<file path="config.mk">
export PLATFORM = ihp-sg13g2
export DESIGN_NAME = mem_rd_wr_arbiter_flat
export DESIGN_NICKNAME = d
export VERILOG_FILES = /design/src/rtl/mem_rd_wr_arbiter_if.sv /design/src/rtl/mem_rd_wr_arbiter.sv /design/src/flat_wrapper.sv
export SDC_FILE = /design/constraint.sdc
export NUM_CORES = 1
export LEC_CHECK = 0
export ABC_AREA = 1
export BUFFER_PORTS_ARGS = -buffer_cell sg13g2_buf_2
export CAP_MARGIN = 20
export CELL_PAD_IN_SITES_DETAIL_PLACEMENT = 2
export CELL_PAD_IN_SITES_GLOBAL_PLACEMENT = 2
export CORE_MARGIN = 18
export CORE_UTILIZATION = 25
export CTS_BUF_LIST = sg13g2_buf_8
export DETAILED_ROUTE_END_ITERATION = 7
export GPL_ROUTABILITY_DRIVEN = 0
export GPL_TIMING_DRIVEN = 0
export PLACE_DENSITY_LB_ADDON = 0.1
export SYNTH_ARGS = -nofsm -noshare
export SYNTH_HDL_FRONTEND = slang
export SYNTH_SLANG_ARGS = --single-unit
</file>
<file path="constraint.sdc">
create_clock -name cpu_clk -period 1.1 [get_ports cpu_clk]
set_clock_uncertainty 0.15 [all_clocks]
set_input_delay 0.165 -clock cpu_clk [delete_from_list [all_inputs] [get_ports cpu_clk]]
set_output_delay 0.165 -clock cpu_clk [all_outputs]
set_load 0.005 [all_outputs]
</file>
<file path="src/rtl/mem_rd_wr_arbiter_if.sv">
// Cache-side and memory-side handshake bundle for mem_rd_wr_arbiter.
// "master" is the arbiter view, "slave" is the caches/memory-bridge view.
interface mem_rd_wr_arbiter_if #(
   parameter int ADDR_W = 32,
   parameter int BLK_W  = 128
);
   logic [3:0]        ic_ren;
   logic [ADDR_W-1:0] ic_raddr;
   logic              ic_abort;
   logic              ic_rrdy;
   logic              ic_rvalid;
   logic [BLK_W-1:0]  ic_rdata;
   logic [3:0]        dc_ren;
   logic [ADDR_W-1:0] dc_raddr;
   logic              dc_rrdy;
   logic              dc_rvalid;
   logic [BLK_W-1:0]  dc_rdata;
   logic [3:0]        dc_wen;
   logic [ADDR_W-1:0] dc_waddr;
   logic [BLK_W-1:0]  dc_wdata;
   logic              dc_wrdy;
   logic              dc_bvalid;
   logic              mem_rrdy;
   logic [3:0]        mem_ren;
   logic [ADDR_W-1:0] mem_raddr;
   logic              mem_rvalid;
   logic [BLK_W-1:0]  mem_rdata;
   logic              mem_wrdy;
   logic [3:0]        mem_wen;
   logic [ADDR_W-1:0] mem_waddr;
   logic [BLK_W-1:0]  mem_wdata;
   logic              mem_bvalid;

   modport master (
      input  ic_ren, ic_raddr, ic_abort,
      output ic_rrdy, ic_rvalid, ic_rdata,
      input  dc_ren, dc_raddr,
      output dc_rrdy, dc_rvalid, dc_rdata,
      input  dc_wen, dc_waddr, dc_wdata,
      output dc_wrdy, dc_bvalid,
      input  mem_rrdy, mem_rvalid, mem_rdata, mem_wrdy, mem_bvalid,
      output mem_ren, mem_raddr, mem_wen, mem_waddr, mem_wdata
   );

   modport slave (
      output ic_ren, ic_raddr, ic_abort,
      input  ic_rrdy, ic_rvalid, ic_rdata,
      output dc_ren, dc_raddr,
      input  dc_rrdy, dc_rvalid, dc_rdata,
      output dc_wen, dc_waddr, dc_wdata,
      input  dc_wrdy, dc_bvalid,
      output mem_rrdy, mem_rvalid, mem_rdata, mem_wrdy, mem_bvalid,
      input  mem_ren, mem_raddr, mem_wen, mem_waddr, mem_wdata
   );
endinterface

</file>
<file path="src/rtl/mem_rd_wr_arbiter.sv">
// Arbitrates the single main-memory bus between ICache refill, DCache refill and
// DCache write-back; one outstanding transaction, responses routed to the owner.
module mem_rd_wr_arbiter #(
   parameter int ADDR_W       = 32,
   parameter int BLK_W        = 128,
   parameter int STARVE_LIMIT = 2
) (
   input  logic                cpu_clk,
   input  logic                cpu_rstn,
   mem_rd_wr_arbiter_if.master bus
);
   localparam int CNT_W = (STARVE_LIMIT < 1) ? 1 : $clog2(STARVE_LIMIT + 1);
   localparam logic [CNT_W-1:0] CNT_MAX = CNT_W'(STARVE_LIMIT);

   localparam logic [1:0] S_IDLE  = 2'd0;
   localparam logic [1:0] S_IC_RD = 2'd1;
   localparam logic [1:0] S_DC_RD = 2'd2;
   localparam logic [1:0] S_DC_WR = 2'd3;

   logic [1:0]        r_state;
   logic              r_ic_pend;
   logic              r_dcr_pend;
   logic              r_dcw_pend;
   logic              r_ic_abort;
   logic [ADDR_W-1:0] r_ic_addr;
   logic [ADDR_W-1:0] r_dcr_addr;
   logic [ADDR_W-1:0] r_dcw_addr;
   logic [BLK_W-1:0]  r_dcw_data;
   logic [CNT_W-1:0]  r_starve_cnt;
   logic [3:0]        r_mem_ren;
   logic [3:0]        r_mem_wen;
   logic [ADDR_W-1:0] r_mem_raddr;
   logic [ADDR_W-1:0] r_mem_waddr;
   logic [BLK_W-1:0]  r_mem_wdata;

   logic w_ic_rrdy;
   logic w_dc_rrdy;
   logic w_dc_wrdy;
   logic w_ic_cap;
   logic w_dcr_cap;
   logic w_dcw_cap;
   logic w_ic_pend;
   logic w_sel_ic;
   logic w_sel_dcr;
   logic w_sel_dcw;
   logic w_gnt_ic;
   logic w_gnt_dcr;
   logic w_gnt_dcw;

   // A source is ready only when its slot is empty and it owns no in-flight transaction.
   assign w_ic_rrdy = !r_ic_pend  && (r_state != S_IC_RD);
   assign w_dc_rrdy = !r_dcr_pend && (r_state != S_DC_RD);
   assign w_dc_wrdy = !r_dcw_pend && (r_state != S_DC_WR);

   assign w_ic_cap  = (bus.ic_ren != 4'h0) && w_ic_rrdy && !bus.ic_abort;
   assign w_dcr_cap = (bus.dc_ren != 4'h0) && w_dc_rrdy;
   assign w_dcw_cap = (bus.dc_wen != 4'h0) && w_dc_wrdy;
   assign w_ic_pend = r_ic_pend && !bus.ic_abort;

   // Grant selection: write > read > IC, unless the IC read has starved long enough.
   always_comb begin
      w_sel_ic  = 1'b0;
      w_sel_dcr = 1'b0;
      w_sel_dcw = 1'b0;
      if (r_state == S_IDLE) begin
         if (w_ic_pend && (r_starve_cnt == CNT_MAX)) begin
            w_sel_ic = 1'b1;
         end else if (r_dcw_pend) begin
            w_sel_dcw = 1'b1;
         end else if (r_dcr_pend) begin
            w_sel_dcr = 1'b1;
         end else if (w_ic_pend) begin
            w_sel_ic = 1'b1;
         end else begin
            w_sel_ic = 1'b0;
         end
      end else begin
         w_sel_ic = 1'b0;
      end
   end

   // The chosen source stalls on its own memory ready; lower priorities never slip past.
   assign w_gnt_ic  = w_sel_ic  && bus.mem_rrdy;
   assign w_gnt_dcr = w_sel_dcr && bus.mem_rrdy;
   assign w_gnt_dcw = w_sel_dcw && bus.mem_wrdy;

   // Transaction state, abort flag and starvation counter.
   always_ff @(posedge cpu_clk or negedge cpu_rstn) begin
      if (!cpu_rstn) begin
         r_state      <= S_IDLE;
         r_ic_abort   <= 1'b0;
         r_starve_cnt <= {CNT_W{1'b0}};
      end else begin
         case (r_state)
            S_IDLE: begin
               if (w_gnt_ic) begin
                  r_state <= S_IC_RD;
               end else if (w_gnt_dcr) begin
                  r_state <= S_DC_RD;
               end else if (w_gnt_dcw) begin
                  r_state <= S_DC_WR;
               end else begin
                  r_state <= S_IDLE;
               end
            end
            S_IC_RD: r_state <= bus.mem_rvalid ? S_IDLE : S_IC_RD;
            S_DC_RD: r_state <= bus.mem_rvalid ? S_IDLE : S_DC_RD;
            S_DC_WR: r_state <= bus.mem_bvalid ? S_IDLE : S_DC_WR;
            default: r_state <= S_IDLE;
         endcase

         if ((r_state == S_IC_RD) && bus.mem_rvalid) begin
            r_ic_abort <= 1'b0;
         end else if ((r_state == S_IC_RD) && bus.ic_abort) begin
            r_ic_abort <= 1'b1;
         end else begin
            r_ic_abort <= r_ic_abort;
         end

         if (!w_ic_pend || w_gnt_ic) begin
            r_starve_cnt <= {CNT_W{1'b0}};
         end else if ((w_gnt_dcr || w_gnt_dcw) && (r_starve_cnt != CNT_MAX)) begin
            r_starve_cnt <= r_starve_cnt + {{(CNT_W-1){1'b0}}, 1'b1};
         end else begin
            r_starve_cnt <= r_starve_cnt;
         end
      end
   end

   // Per-source pending slots; an abort beats a same-cycle IC request.
   always_ff @(posedge cpu_clk or negedge cpu_rstn) begin
      if (!cpu_rstn) begin
         r_ic_pend  <= 1'b0;
         r_dcr_pend <= 1'b0;
         r_dcw_pend <= 1'b0;
         r_ic_addr  <= {ADDR_W{1'b0}};
         r_dcr_addr <= {ADDR_W{1'b0}};
         r_dcw_addr <= {ADDR_W{1'b0}};
         r_dcw_data <= {BLK_W{1'b0}};
      end else begin
         if (w_ic_cap) begin
            r_ic_pend <= 1'b1;
            r_ic_addr <= bus.ic_raddr;
         end else if (bus.ic_abort || w_gnt_ic) begin
            r_ic_pend <= 1'b0;
         end else begin
            r_ic_pend <= r_ic_pend;
         end

         if (w_dcr_cap) begin
            r_dcr_pend <= 1'b1;
            r_dcr_addr <= bus.dc_raddr;
         end else if (w_gnt_dcr) begin
            r_dcr_pend <= 1'b0;
         end else begin
            r_dcr_pend <= r_dcr_pend;
         end

         if (w_dcw_cap) begin
            r_dcw_pend <= 1'b1;
            r_dcw_addr <= bus.dc_waddr;
            r_dcw_data <= bus.dc_wdata;
         end else if (w_gnt_dcw) begin
            r_dcw_pend <= 1'b0;
         end else begin
            r_dcw_pend <= r_dcw_pend;
         end
      end
   end

   // Registered memory-side request; enables pulse for one cycle, address/data hold.
   always_ff @(posedge cpu_clk or negedge cpu_rstn) begin
      if (!cpu_rstn) begin
         r_mem_ren   <= 4'h0;
         r_mem_wen   <= 4'h0;
         r_mem_raddr <= {ADDR_W{1'b0}};
         r_mem_waddr <= {ADDR_W{1'b0}};
         r_mem_wdata <= {BLK_W{1'b0}};
      end else begin
         r_mem_ren <= (w_gnt_ic || w_gnt_dcr) ? 4'hF : 4'h0;
         r_mem_wen <= w_gnt_dcw ? 4'hF : 4'h0;
         if (w_gnt_ic) begin
            r_mem_raddr <= r_ic_addr;
         end else if (w_gnt_dcr) begin
            r_mem_raddr <= r_dcr_addr;
         end else begin
            r_mem_raddr <= r_mem_raddr;
         end
         if (w_gnt_dcw) begin
            r_mem_waddr <= r_dcw_addr;
            r_mem_wdata <= r_dcw_data;
         end else begin
            r_mem_waddr <= r_mem_waddr;
            r_mem_wdata <= r_mem_wdata;
         end
      end
   end

   assign bus.ic_rrdy   = w_ic_rrdy;
   assign bus.dc_rrdy   = w_dc_rrdy;
   assign bus.dc_wrdy   = w_dc_wrdy;
   assign bus.ic_rvalid = (r_state == S_IC_RD) && bus.mem_rvalid && !r_ic_abort && !bus.ic_abort;
   assign bus.dc_rvalid = (r_state == S_DC_RD) && bus.mem_rvalid;
   assign bus.dc_bvalid = (r_state == S_DC_WR) && bus.mem_bvalid;
   assign bus.ic_rdata  = bus.mem_rdata;
   assign bus.dc_rdata  = bus.mem_rdata;
   assign bus.mem_ren   = r_mem_ren;
   assign bus.mem_wen   = r_mem_wen;
   assign bus.mem_raddr = r_mem_raddr;
   assign bus.mem_waddr = r_mem_waddr;
   assign bus.mem_wdata = r_mem_wdata;
endmodule

</file>
<file path="src/flat_wrapper.sv">
// flat-port wrapper written by rule: the top's interface ports become plain ports
module mem_rd_wr_arbiter_flat 
#(
   parameter int ADDR_W       = 32,
   parameter int BLK_W        = 128,
   parameter int STARVE_LIMIT = 2
)
  (cpu_clk, cpu_rstn, bus_ic_ren, bus_ic_raddr, bus_ic_abort, bus_ic_rrdy, bus_ic_rvalid, bus_ic_rdata, bus_dc_ren, bus_dc_raddr, bus_dc_rrdy, bus_dc_rvalid, bus_dc_rdata, bus_dc_wen, bus_dc_waddr, bus_dc_wdata, bus_dc_wrdy, bus_dc_bvalid, bus_mem_rrdy, bus_mem_rvalid, bus_mem_rdata, bus_mem_wrdy, bus_mem_bvalid, bus_mem_ren, bus_mem_raddr, bus_mem_wen, bus_mem_waddr, bus_mem_wdata);
  mem_rd_wr_arbiter_if #(.ADDR_W(ADDR_W), .BLK_W(BLK_W)) bus_i ();
  input  logic cpu_clk;
  input  logic cpu_rstn;
  input wire logic [$bits(bus_i.ic_ren)-1:0] bus_ic_ren;
  input wire logic [$bits(bus_i.ic_raddr)-1:0] bus_ic_raddr;
  input wire logic [$bits(bus_i.ic_abort)-1:0] bus_ic_abort;
  output wire logic [$bits(bus_i.ic_rrdy)-1:0] bus_ic_rrdy;
  output wire logic [$bits(bus_i.ic_rvalid)-1:0] bus_ic_rvalid;
  output wire logic [$bits(bus_i.ic_rdata)-1:0] bus_ic_rdata;
  input wire logic [$bits(bus_i.dc_ren)-1:0] bus_dc_ren;
  input wire logic [$bits(bus_i.dc_raddr)-1:0] bus_dc_raddr;
  output wire logic [$bits(bus_i.dc_rrdy)-1:0] bus_dc_rrdy;
  output wire logic [$bits(bus_i.dc_rvalid)-1:0] bus_dc_rvalid;
  output wire logic [$bits(bus_i.dc_rdata)-1:0] bus_dc_rdata;
  input wire logic [$bits(bus_i.dc_wen)-1:0] bus_dc_wen;
  input wire logic [$bits(bus_i.dc_waddr)-1:0] bus_dc_waddr;
  input wire logic [$bits(bus_i.dc_wdata)-1:0] bus_dc_wdata;
  output wire logic [$bits(bus_i.dc_wrdy)-1:0] bus_dc_wrdy;
  output wire logic [$bits(bus_i.dc_bvalid)-1:0] bus_dc_bvalid;
  input wire logic [$bits(bus_i.mem_rrdy)-1:0] bus_mem_rrdy;
  input wire logic [$bits(bus_i.mem_rvalid)-1:0] bus_mem_rvalid;
  input wire logic [$bits(bus_i.mem_rdata)-1:0] bus_mem_rdata;
  input wire logic [$bits(bus_i.mem_wrdy)-1:0] bus_mem_wrdy;
  input wire logic [$bits(bus_i.mem_bvalid)-1:0] bus_mem_bvalid;
  output wire logic [$bits(bus_i.mem_ren)-1:0] bus_mem_ren;
  output wire logic [$bits(bus_i.mem_raddr)-1:0] bus_mem_raddr;
  output wire logic [$bits(bus_i.mem_wen)-1:0] bus_mem_wen;
  output wire logic [$bits(bus_i.mem_waddr)-1:0] bus_mem_waddr;
  output wire logic [$bits(bus_i.mem_wdata)-1:0] bus_mem_wdata;
  assign bus_i.ic_ren = bus_ic_ren;
  assign bus_i.ic_raddr = bus_ic_raddr;
  assign bus_i.ic_abort = bus_ic_abort;
  assign bus_ic_rrdy = bus_i.ic_rrdy;
  assign bus_ic_rvalid = bus_i.ic_rvalid;
  assign bus_ic_rdata = bus_i.ic_rdata;
  assign bus_i.dc_ren = bus_dc_ren;
  assign bus_i.dc_raddr = bus_dc_raddr;
  assign bus_dc_rrdy = bus_i.dc_rrdy;
  assign bus_dc_rvalid = bus_i.dc_rvalid;
  assign bus_dc_rdata = bus_i.dc_rdata;
  assign bus_i.dc_wen = bus_dc_wen;
  assign bus_i.dc_waddr = bus_dc_waddr;
  assign bus_i.dc_wdata = bus_dc_wdata;
  assign bus_dc_wrdy = bus_i.dc_wrdy;
  assign bus_dc_bvalid = bus_i.dc_bvalid;
  assign bus_i.mem_rrdy = bus_mem_rrdy;
  assign bus_i.mem_rvalid = bus_mem_rvalid;
  assign bus_i.mem_rdata = bus_mem_rdata;
  assign bus_i.mem_wrdy = bus_mem_wrdy;
  assign bus_i.mem_bvalid = bus_mem_bvalid;
  assign bus_mem_ren = bus_i.mem_ren;
  assign bus_mem_raddr = bus_i.mem_raddr;
  assign bus_mem_wen = bus_i.mem_wen;
  assign bus_mem_waddr = bus_i.mem_waddr;
  assign bus_mem_wdata = bus_i.mem_wdata;
  mem_rd_wr_arbiter #(.ADDR_W(ADDR_W), .BLK_W(BLK_W), .STARVE_LIMIT(STARVE_LIMIT)) u_core (.cpu_clk(cpu_clk), .cpu_rstn(cpu_rstn), .bus(bus_i));
endmodule
</file>
======== After elaboration in Yosys (flattened, before gate mapping) ========
Index checks and enable logic that the tools add are counted.
cells by class
  $add $sub $neg .......................... 1
  reductions and logical operators ........ 39
  equal/unequal tests ..................... 8
  muxes and demuxes ....................... 33
operators with widths
  cell                   number
  $mux W32               2
  $mux W1                21
  $logic_and A1 B1 Y1    19
  $mux W2                7
  $reduce_bool A2 Y1     6
  $reduce_bool A4 Y1     3
  $mux W4                2
  $pmux W2 S4            1
  $eq A2 B2 Y1 const B   3
  $logic_not A1 Y1       6
  $ne A2 B2 Y1 const B   3
  $logic_or A1 B1 Y1     4
  $add A2 B1 Y2 const B  1
  $eq A2 B1 Y1 const B   1
  $logic_not A2 Y1       1
  $ne A2 B1 Y1 const B   1
storage, ports and cells
  input port bits ......................... 371
  word-level logic and storage cells ...... 96
  register bits ........................... 432

======== Longest topological paths before layout ========
Gate-level depths: netlist of the first run.
  depth after elaboration ................. 11
  depth in mapped cells ................... 10
  mapped depth without buffers ............ 9

======== Worst setup path after synthesis of the first run ========
OpenSTA, ideal clock, no wires.
  path type ............................... reg2reg
  start point ............................. register u_core.r_state[0]
  end point ............................... register u_core.r_mem_raddr[22], in the netlist u_core.bus.mem_raddr[22]
  path buffers ............................ 3
  arrival time ............................ 839 ps
  cell stages (with the launch flop) ...... 11
  setup slack ............................. -16 ps
  required time ........................... 823 ps
  setup time .............................. 127 ps
  period minus slack after synthesis ...... 1116 ps
  path through ............................ dfrbpq_1 buf_8 nor2_2 nand2_2 nor2b_2 nand2_2 buf_8 nand2_2 buf_8 nand2_1 o21ai_1
on the way
  cells in the longest elaborated chain, start to end .. 4
  elaborated cells on any way between the ends .. 7
  those cells by class .................... 3 x mux; 4 x reduce/logical
RTL lines
  element                                         RTL line                                          RTL
  start, declared                                 mem_rd_wr_arbiter.sv:20                           logic [1:0] r_state;
  start signal, assigned                          mem_rd_wr_arbiter.sv:106                          S_IC_RD: r_state <= bus.mem_rvalid ? S_IDLE : S_IC_RD;
  start signal, assigned                          mem_rd_wr_arbiter.sv:107                          S_DC_RD: r_state <= bus.mem_rvalid ? S_IDLE : S_DC_RD;
  start signal, assigned                          mem_rd_wr_arbiter.sv:108                          S_DC_WR: r_state <= bus.mem_bvalid ? S_IDLE : S_DC_WR;
  $logic_not A2 Y1 (*)                            mem_rd_wr_arbiter.sv:65                           if (r_state == S_IDLE) begin
  $mux W1                                         mem_rd_wr_arbiter.sv:65
  $logic_and A1 B1 Y1, on equally long branches   mem_rd_wr_arbiter.sv:83, mem_rd_wr_arbiter.sv:84
  $mux W32 or $reduce_bool A2 Y1 (tied branches)  n/a
  end signal, assigned                            mem_rd_wr_arbiter.sv:183                          r_mem_raddr <= r_ic_addr;
  end signal, assigned                            mem_rd_wr_arbiter.sv:185                          r_mem_raddr <= r_dcr_addr;
  end signal, assigned                            mem_rd_wr_arbiter.sv:187                          r_mem_raddr <= r_mem_raddr;
  end, declared                                   mem_rd_wr_arbiter.sv:32                           logic [ADDR_W-1:0] r_mem_raddr;
Every way passes the cells marked *; elsewhere a longest branch is shown, timed or not.
A chain may end at the register's enable or synchronous reset.

======== Final worst setup path of the first run ========
  start point ............................. register u_core.r_state[0]
  end point ............................... register u_core.r_mem_raddr[15], in the netlist u_core.bus.mem_raddr[15]
Same word-level chain as after synthesis.

==> results of run 1 <==
==> how the worst min path moves through the flow <==
stage          cells after the start                 endpoint                  start
3_3_place_gp                       2        u_core.r_ic_abort      u_core.r_ic_abort
5_1_grt                            3        u_core.r_ic_abort           bus_ic_abort
6_report                           3        u_core.r_ic_abort           bus_ic_abort
4_1_cts                            3        u_core.r_ic_abort           bus_ic_abort
2_1_floorplan                      0  u_core.bus.mem_raddr[0]               cpu_rstn
3_5_place_dp                       2    u_core.r_dcw_addr[21]  u_core.r_dcw_addr[21]
==> final cells by class <==
class	instances	area [sq um]
Timing Repair Buffer	1216	16620
Clock buffer	65	1533
Buffer	344	4752
Sequential cell	426	20880
Fill cell	8546	78000
Clock inverter	2	16.33
Inverter	205	1134
Multi-Input combinational cell	860	9279
==> Yosys cell counts <==
library cell / instances
nor2_2: 3
nor2b_2: 1
o21ai_1: 193
a21oi_1: 108
nand2b_1: 3
buf_1: 271
buf_4: 26
inv_1: 203
buf_2: 48
nor2_1: 140
nand2_1: 229
mux2_1: 120
dfrbpq_1: 426
nor2b_1: 1
inv_2: 2
nand3_1: 38
nor3_1: 3
buf_8: 10
nand2b_2: 1
nand2_2: 13
nor4_1: 2
nand4_1: 4
nor3_2: 1
==> worst reg2reg max path: cells and delay by family, from the launching register on <==
| family | cells | stage delay, ns |
|---|---|---|
| flops | 1 | 0.18 |
| simple gates | 6 | 0.36 |
| buf+inv | 6 | 0.50 |
| compound gates | 1 | 0.10 |
==> flip-flops by register name, summed over array words and instances (netlist names) <==
| register | count |
|---|---|
| u_core.bus.mem_wdata | 128 |
| u_core.r_dcw_data | 128 |
| u_core.bus.mem_raddr | 32 |
| u_core.bus.mem_waddr | 32 |
| u_core.r_dcr_addr | 32 |
| u_core.r_dcw_addr | 32 |
| u_core.r_ic_addr | 32 |
| u_core.r_starve_cnt | 2 |
| u_core.r_state | 2 |
| u_core.bus.mem_ren | 1 |
| u_core.bus.mem_wen | 1 |
| u_core.r_dcr_pend | 1 |
| u_core.r_dcw_pend | 1 |
| u_core.r_ic_abort | 1 |
| u_core.r_ic_pend | 1 |
==> logic make-up after synthesis <==
family / Yosys count
multiplexers: 120
flip-flops: 426
buffers and inverters: 560
AND/OR/NAND/NOR: 439
AO/OA/AOI/OAI: 301
==> routing by layer <==
| layer | wire length (microns) | GRT usage, % | vias up |
|---|---|---|---|
| Metal1 | - | - | 8537 |
| Metal2 | 62340 | 21.52 | 7573 |
| Metal3 | 51640 | 14.82 | 48 |
| Metal4 | 461 | 0.02349 | 0 |
| Metal5 | 0 | 0 | - |
==> through the flow <==
step,utilization [%],setup TNS (ns),hold slack [ns]
floorplan,-,-0.6191,0.1120
global placement,30.04,-2188.71,0.1226
detailed placement,30.93,-482.70,0.1310
CTS,39.26,-116.43,-0.1612
global route,41.00,-140.94,-0.1338
finish,41.00,-97.86,-0.07457
==> repair_timing <==
action,CTS,global route
endpoints found under the setup margin,653,581
gates resized for setup,599,256
setup buffers,81,55
hold endpoints to repair,229,2
pin swaps,68,72
==> where the power goes <==
part           switching, mW  internal, mW  total [mW]
logic                   10.2          15.5        25.7
clock network           4.10          4.36        8.46
registers               2.30          31.1        33.4
==> results.txt, run 1 <==
Crit path depth - 13
Worst slew margin - 88.65%
CP Cell Sequence - buf_8, nor2_2, buf_1, nand2_2, nor2b_2, nand2_2, buf_16, nand2_2, buf_8, buf_16, buf_16, nand2_2, o21ai_1
Max Root-Sink Buffers - 3
share of layout cells above drive strength 1 - 42.11%
detailed-route DRC error count - 0
Worst Path Required - 1.16 ns
dpl hpwl - 90400 microns
Fin Hold WS - -0.07457 ns
FF-to-FF Start - u_core.r_state[0]
Crit Path Max Fanout - 8
Die Ht - 400.9 microns
DP Cell Count - 2711
number of port buffers - 704
hold crit path type - in -> reg
Syn Nets - 2217
Total Routing Usage GR - 8.939%
synth unique cells - 23
via count - 16160
Final WS setup - -0.3331 ns
CTS tree - built
leakage power - 5315 nW
# nets final - 3487
largest delay contributor family on the critical path - buffers and inverters
post-route cell area - 0.05421 sq mm
mux cell area share after synthesis - 6.542%
RSZ-0062 raised after global routing - true
# Taps - 0
non-filler instance count after layout - 3118
Mean Syn Cell Area - 18.03 sq um
max incr delay on CP - 0.18 ns
die area - 0.1607 sq mm
crit path from - u_core.r_state[0]
pre-CTS setup slack - -1.253 ns
Tot Pwr - 67.63 mW
DR vias/cell - 5.182
PD cells - 1248 mW/mm^2
worst-case reg-to-reg path depth - 13
crit path time final - 1.433 ns
Tightest Pin Transition - 0.2845 ns
Die W - 400.9 microns
Finish-stage setup viols - 431
CP arrival - 1.49 ns
first-pass GRT wire length - 161500 microns
flop and latch count out of synthesis - 426
Slew Viols, Final - 0
Worst path slowest cell - dfrbpq_1
most frequent cells in the layout - 752 x buf_2, 421 x dfrbpq_1, 349 x buf_1
leading area contributor after synthesis - dfrbpq_1
Synth area leaders - dfrbpq_1 63%, mux2_1 6.5%, buf_1 5.9%, o21ai_1 5.3%, nand2_1 5.0%
WP buf/inv - 6
Starting Density - 25.17%
Root Driver - buf_8
Reg clk slew, reported paths - 0.04 ns
synth warn - 1
WL final - 114400 microns
status - complete, but fails checks
I/O Pins - 833
final hold vios - 1
Post-Syn Area - 0.03328 sq mm
drt initial violations - 559
largest family of logic cells by synthesized area - buffers and inverters
Setup crit end kind - flip-flop
area post-placement - 0.04089 sq mm
CP most frequent cell - nand2_2
worst skew pair latency - 0.34 ns
gate count of the mapped netlist - 1846
synthesized-area fraction occupied by xor and xnor cells - 0%
max-fanout violation count - 0
area growth from synthesis to layout - 62.88%
max-cap violations - 0
drt pass-1 iters - 4
grt total ovfl - 0
Setup crit start kind - flip-flop
# hold bufs at CTS - 226
H-tree lvl count - 3
most common cell after layout, fill and taps aside - buf_2
# rows - 96
initial antenna violation count - 0
area fraction in compound gates after synthesis - 8.205%
CP Class - reg -> reg
worst reg2reg setup slack - -0.33 ns
simple-gate share of the synthesized area - 10.12%
Critical Path End - u_core.bus.mem_raddr[15]
final antenna-violating net count - 0
Seq/Total Area, Yosys - 62.71%
cts bufs inserted - 63
routed len/inst - 36.70 microns
core area - 0.1322 sq mm
largest net degree at the start of global routing - 9
FF-to-FF End - u_core.bus.mem_raddr[15]
maximum vdd drop - 25.97 mV
TritonCTS sink count - 426
Max Freq - 697.8 MHz
Synth top area share - 62.71%
violated checks - hold timing, setup timing
crit share post-route - 130.3%
Ant. Diodes - 0
vias in the first global route - 18890
No activity file was read; power rests on OpenSTA's default activity.
==> run 2, diff against run 1 <==
--- a/config.mk
+++ b/config.mk
@@ -16,7 +16,7 @@
 export DETAILED_ROUTE_END_ITERATION = 7
 export GPL_ROUTABILITY_DRIVEN = 0
 export GPL_TIMING_DRIVEN = 0
-export PLACE_DENSITY_LB_ADDON = 0.1
+export PLACE_DENSITY = 0.78
 export SYNTH_ARGS = -nofsm -noshare
 export SYNTH_HDL_FRONTEND = slang
 export SYNTH_SLANG_ARGS = --single-unit
==> run 2 against run 1 <==
Net effect: the flow still finishes with violations (hold timing, setup timing); sequential cell count unchanged; largest power group unchanged; maximum frequency increased by 1.6%; sequential share of layout area increased by 1.6 points; routed wire length increased by 13%; clock power increased by 2%; total power decreased by 1.8%.
==> results.txt, run 2 (synthesis gave the netlist of run 1 again) <==
status - complete, but fails checks (unchanged)
violated checks - hold timing, setup timing (unchanged)
grt total ovfl - 0 (unchanged)
Metal2 usage - 26.46% (was 21.52%)
Max Root-Sink Buffers - 3 (unchanged)
Total Routing Usage GR - 10.02% (was 8.939%)
CP Class - reg -> reg (unchanged)
post-route cell area - 0.05201 sq mm (was 0.05421 sq mm)
max-cap violations - 0 (unchanged)
area occupied by multi-input gates - 0.008916 sq mm (was 0.009279 sq mm)
TritonCTS sink count - 426 (unchanged)
pre-CTS setup slack - -1.197 ns (was -1.253 ns)
# nets final - 3443 (was 3487)
Worst Path Required - 1.16 ns (about the same)
worst skew pair latency - 0.34 ns (about the same)
detailed-route DRC error count - 0 (unchanged)
final core utilization - 39.34% (was 41.00%)
vias in the first global route - 19050 (was 18890)
Final WS setup - -0.3108 ns (was -0.3331 ns)
# hold bufs at CTS - 227 (was 226)
DR vias/cell - 5.678 (was 5.182)
hold crit path type - in -> reg (unchanged)
Worst slew margin - 88.92% (was 88.65%)
CP arrival - 1.47 ns (was 1.49 ns)
die area - 0.1607 sq mm (unchanged)
Die W - 400.9 microns (unchanged)
final antenna-violating net count - 0 (unchanged)
Starting Density - 25.17% (unchanged)
Finish-stage setup viols - 599 (was 431)
drt pass-1 iters - 5 (was 4)
RSZ-0062 raised after global routing - true (unchanged)
H-tree lvl count - 3 (unchanged)
dpl hpwl - 94390 microns (was 90400 microns)
WL final - 129200 microns (was 114400 microns)
Setup crit start kind - flip-flop (unchanged)
Root Driver - buf_8 (unchanged)
most common cell after layout, fill and taps aside - buf_2 (unchanged)
via count - 17460 (was 16160)
# rows - 96 (unchanged)
leakage power - 5469 nW (was 5315 nW)
FF+latch area - 0.02088 sq mm (about the same)
maximum vdd drop - 20.15 mV (was 25.97 mV)
initial antenna violation count - 0 (unchanged)
fill count - 8463 (was 8546)
area post-placement - 0.04094 sq mm (was 0.04089 sq mm)
share of layout cells above drive strength 1 - 38.65% (was 42.11%)
Tightest Pin Transition - 0.2777 ns (was 0.2845 ns)
Max Freq - 708.8 MHz (was 697.8 MHz)
drt initial violations - 1028 (was 559)
Ant. Diodes - 0 (unchanged)
area growth from synthesis to layout - 56.28% (was 62.88%)
crit share post-route - 128.3% (was 130.3%)
most frequent cells in the layout - 738 x buf_2, 422 x dfrbpq_1, 349 x buf_1 (was 752 x buf_2, 421 x dfrbpq_1, 349 x buf_1)
CTS tree - built (unchanged)
Reg clk slew, reported paths - 0.04 ns (about the same)
cts bufs inserted - 63 (unchanged)
grt peak-use layer - Metal2 (unchanged)
Slew Viols, Final - 0 (unchanged)
largest net degree at the start of global routing - 9 (unchanged)
Metal4 usage - 0.5558% (was 0.02349%)
Crit Path Max Fanout - 8 (unchanged)
core area - 0.1322 sq mm (unchanged)
first-pass GRT wire length - 178700 microns (was 161500 microns)
I/O Pins - 833 (unchanged)
final hold vios - 1 (unchanged)
grt Metal3 use - 14.26% (was 14.82%)
max-fanout violation count - 0 (unchanged)
routed len/inst - 42.02 microns (was 36.70 microns)
PD cells - 1277 mW/mm^2 (was 1248 mW/mm^2)
Die Ht - 400.9 microns (unchanged)
Setup crit end kind - flip-flop (unchanged)
crit path time final - 1.411 ns (was 1.433 ns)
Fin Hold WS - -0.05950 ns (was -0.07457 ns)
number of port buffers - 704 (unchanged)
# Taps - 0 (unchanged)
[run 2: routing by layer]
metal | part of all wire (%) | vias up | wire length [microns]
Metal1 | - | 8430 | -
Metal2 | 58 | 8707 | 75210
Metal3 | 39 | 319 | 50510
Metal4 | 2.6 | 8 | 3319
Metal5 | 0.16 | - | 207
[run 2: layout make-up]
class / count / share of cell area, %
plain buffers: 348 / 8.330
clock buffers: 66 / 2.993
repair buffers: 1168 / 29.19
multi-input cells: 860 / 17.14
flip-flops and latches: 426 / 40.14
inverters: 205 / 2.173
clock inverters: 3 / 0.03140
[run 2: critical path, cell delays in order, from the launching register on]
cell and delay, ns:
dfrbpq_1 0.18, buf_8 0.08, nor2_2 0.08, inv_2 0.04
nor2_2 0.05, nand2_2 0.07, buf_8 0.09, buf_16 0.08
buf_2 0.08, buf_8 0.07, buf_8 0.08, buf_16 0.08
mux2_1 0.15
[run 2: path summary, 6_finish.rpt]
kind	from	end	slack [ns]	cells past startpoint
worst max-delay path	u_core.r_state[0]	u_core.bus.mem_wdata[21]	-0.31	12
worst min-delay path	bus_mem_rvalid	u_core.r_ic_abort	-0.06	3
worst max register to register	u_core.r_state[0]	u_core.bus.mem_wdata[21]	-0.31	12
worst min register to register	u_core.r_dcw_data[54]	u_core.r_dcw_data[54]	0.14	2
max in group asynchronous	cpu_rstn	u_core.bus.mem_wdata[87]	-0.18	6
min in group asynchronous	cpu_rstn	u_core.r_ic_addr[18]	0.18	3
[run 2: what timing repair did]
| item | CTS | global route |
|---|---|---|
| endpoints found under the hold margin | 227 | 1 |
| resized for setup | 498 | 153 |
| pin swaps | 44 | 38 |
| setup buffers | 42 | 28 |
| setup endpoints to repair | 761 | 655 |
[run 2: stage by stage]
| step | power [mW] | cells | setup TNS, ns |
|---|---|---|---|
| global placement | 47.82 | 2550 | -2139.56 |
| CTS | 64.03 | 3056 | -108.18 |
| floorplan | 40.52 | 1846 | -0.6191 |
| global route | 69.27 | 3076 | -150.42 |
| detailed placement | 48.84 | 2718 | -509.13 |
| finish | 66.43 | 3076 | -100.38 |
[run 2: where the power goes]
group	switching [mW]	internal [mW]
Sequential	2.56	31.1
Clock	4.21	4.43
Combinational	10.6	13.5
==> run 3, diff against run 2 <==
--- a/config.mk
+++ b/config.mk
@@ -6,7 +6,7 @@
 export NUM_CORES = 1
 export LEC_CHECK = 0
 export ABC_AREA = 1
-export BUFFER_PORTS_ARGS = -buffer_cell sg13g2_buf_2
+export BUFFER_PORTS_ARGS = -buffer_cell sg13g2_buf_4
 export CAP_MARGIN = 20
 export CELL_PAD_IN_SITES_DETAIL_PLACEMENT = 2
 export CELL_PAD_IN_SITES_GLOBAL_PLACEMENT = 2
==> run 3 against run 2 <==
Net effect: critical endpoint is now u_core.bus.mem_raddr[30]; core utilization increased by 3.2 points; the flow still finishes with violations (hold timing, setup timing); setup slack lost 0.015 ns; global-route usage grew 0.21 points; largest cell class is now buffers; cell count grew 0.36%; sequential power about the same; die area stayed put; critical path depth is 3 lower; non-clock buffer count increased by 13; highest routed layer unchanged; design area grew 8.1%; maximum frequency down 1.0%.
==> results.txt, run 3 (synthesis gave the netlist of run 1 again) <==
Total Routing Usage GR - 10.23% (was 10.02%)
Starting Density - 25.17% (unchanged)
vias in the first global route - 19220 (was 19050)
Hold Path End - u_core.r_ic_abort (unchanged)
Reg clk slew, reported paths - 0.03 ns (was 0.04 ns)
# rows - 96 (unchanged)
Metal2 wire length - 79310 microns (was 75210 microns)
CP arrival - 1.46 ns (was 1.47 ns)
detailed-route DRC error count - 0 (unchanged)
worst skew pair latency - 0.34 ns (about the same)
DR vias/cell - 5.753 (was 5.678)
number of port buffers - 704 (unchanged)
max-fanout violation count - 0 (unchanged)
violated checks - hold timing, setup timing (unchanged)
initial antenna violation count - 1 (was 0)
Finish-stage setup viols - 545 (was 599)
Fin Hold WS - -0.08714 ns (was -0.05950 ns)
Setup crit start kind - flip-flop (unchanged)
crit path time final - 1.426 ns (was 1.411 ns)
first-pass GRT wire length - 182100 microns (was 178700 microns)
dpl hpwl - 98150 microns (was 94390 microns)
Final WS setup - -0.3255 ns (was -0.3108 ns)
fill count - 8159 (was 8463)
maximum vdd drop - 28.03 mV (was 20.15 mV)
Metal3 wire length - 50870 microns (was 50510 microns)
final hold vios - 1 (unchanged)
area growth from synthesis to layout - 68.94% (was 56.28%)
# hold bufs at CTS - 227 (unchanged)
RSZ-0062 raised after global routing - true (unchanged)
Setup crit end kind - flip-flop (unchanged)
PD cells - 1228 mW/mm^2 (was 1277 mW/mm^2)
Die W - 400.9 microns (unchanged)
WL final - 134400 microns (was 129200 microns)
drt initial violations - 1053 (was 1028)
max-cap violations - 0 (unchanged)
Worst slew margin - 88.95% (was 88.92%)
crit share post-route - 129.6% (was 128.3%)
worst-case reg-to-reg path depth - 9 (was 12)
routed len/inst - 43.53 microns (was 42.02 microns)
Metal4 wire length - 4002 microns (was 3319 microns)
TritonCTS sink count - 426 (unchanged)
core area - 0.1322 sq mm (unchanged)
area post-placement - 0.04476 sq mm (was 0.04094 sq mm)
Max Freq - 701.5 MHz (was 708.8 MHz)
non-filler instance count after layout - 3087 (was 3076)
# Taps - 0 (unchanged)
final antenna-violating net count - 0 (unchanged)
Root Driver - buf_8 (unchanged)
H-tree lvl count - 3 (unchanged)
worst reg2reg setup slack - -0.33 ns (was -0.31 ns)
grt total ovfl - 0 (unchanged)
post-route cell area - 0.05622 sq mm (was 0.05201 sq mm)
most common cell after layout, fill and taps aside - buf_4 (was buf_2)
Slew Viols, Final - 0 (unchanged)
cts bufs inserted - 63 (unchanged)
via count - 17760 (was 17460)
final core utilization - 42.53% (was 39.34%)
FF-to-FF Start - u_core.r_state[1] (was u_core.r_state[0])
hold depth - 3 (unchanged)
hold crit path type - in -> reg (unchanged)
CTS tree - built (unchanged)
die area - 0.1607 sq mm (unchanged)
DP Cell Count - 2717 (was 2718)
Tot Pwr - 69.02 mW (was 66.43 mW)
setup TNS - -94.93 ns (was -100.38 ns)
Ant. Diodes - 0 (unchanged)
Tightest Pin Transition - 0.2771 ns (was 0.2777 ns)
most frequent cells in the layout - 730 x buf_4, 420 x dfrbpq_1, 365 x buf_1 (was 738 x buf_2, 422 x dfrbpq_1, 349 x buf_1)
Max Root-Sink Buffers - 3 (unchanged)
# nets final - 3456 (was 3443)
status - complete, but fails checks (unchanged)
Worst Path Required - 1.14 ns (was 1.16 ns)
I/O Pins - 833 (unchanged)
share of layout cells above drive strength 1 - 38.68% (was 38.65%)
CP Class - reg -> reg (unchanged)
Hold Path Origin - bus_mem_rvalid (unchanged)
leakage power - 5320 nW (was 5469 nW)
Die Ht - 400.9 microns (unchanged)
drt pass-1 iters - 5 (unchanged)
pre-CTS setup slack - -1.200 ns (was -1.197 ns)
Crit Path Max Fanout - 8 (unchanged)
largest net degree at the start of global routing - 9 (unchanged)
FF-to-FF End - u_core.bus.mem_raddr[30] (was u_core.bus.mem_wdata[21])
-- run 3: changes by cell type in the layout (fill, tap and decap cells not counted), moves of 5 or more --
cell	before	now
a21oi_1	71	66
a21oi_2	37	42
buf_1	349	365
buf_16	98	111
buf_2	738	36
buf_4	35	730
buf_8	135	125
nand2_1	160	166
nand2_2	82	76
nor2_1	96	87
nor2_2	47	56
-- run 3: how the worst max path moves through the flow --
stage / startpoint / to / slack, ns / depth (start not counted)
2_1_floorplan: u_core.r_state[0] / u_core.bus.mem_raddr[22] / -0.02 / 10
5_1_grt: u_core.r_state[1] / u_core.bus.mem_raddr[30] / -0.47 / 9
6_report: u_core.r_state[1] / u_core.bus.mem_raddr[30] / -0.33 / 9
3_3_place_gp: cpu_rstn / u_core.bus.mem_waddr[24] / -2.27 / 1
3_5_place_dp: bus_ic_abort / u_core.bus.mem_wdata[109] / -1.20 / 13
4_1_cts: u_core.r_state[1] / u_core.bus.mem_wdata[109] / -0.31 / 12
-- run 3: routing by layer --
layer | track usage [%] | vias up | part of all wire, %
Metal5 | 0.04236 | - | 0.14
Metal4 | 0.5636 | 15 | 3.0
Metal1 | - | 8444 | -
Metal2 | 27.30 | 8936 | 59
Metal3 | 14.37 | 366 | 38
-- run 3: where the power goes --
group / switching, mW / internal, mW
Clock: 4.15 / 4.37
Sequential: 2.87 / 31.1
Combinational: 10.9 / 15.6
-- run 3: layout make-up --
class / instances / area, sq um / share of cell area (%)
clock buffer: 65 / 1533 / 2.727
clock inverter: 2 / 18.14 / 0.03227
timing repair buffer: 1184 / 19390 / 34.49
buffer: 345 / 4338 / 7.716
multi-input combinational: 860 / 8940 / 15.90
sequential: 426 / 20880 / 37.14
inverter: 205 / 1125 / 2.001
-- run 3: timing repair --
action | in CTS | in global routing
setup buffers | 37 | 50
gates resized for setup | 465 | 203
pin swaps | 30 | 66
setup endpoints to repair | 799 | 538
endpoints found under the hold margin | 227 | 2
-- run 3: critical path: stages (launching register included) --
cell and delay, ns:
dfrbpq_2 0.23, nor3_2 0.12, nand3_1 0.15, buf_4 0.14, nand2_2 0.06, buf_8 0.09, buf_16 0.07, buf_16 0.07
nand2_2 0.06, o21ai_1 0.15
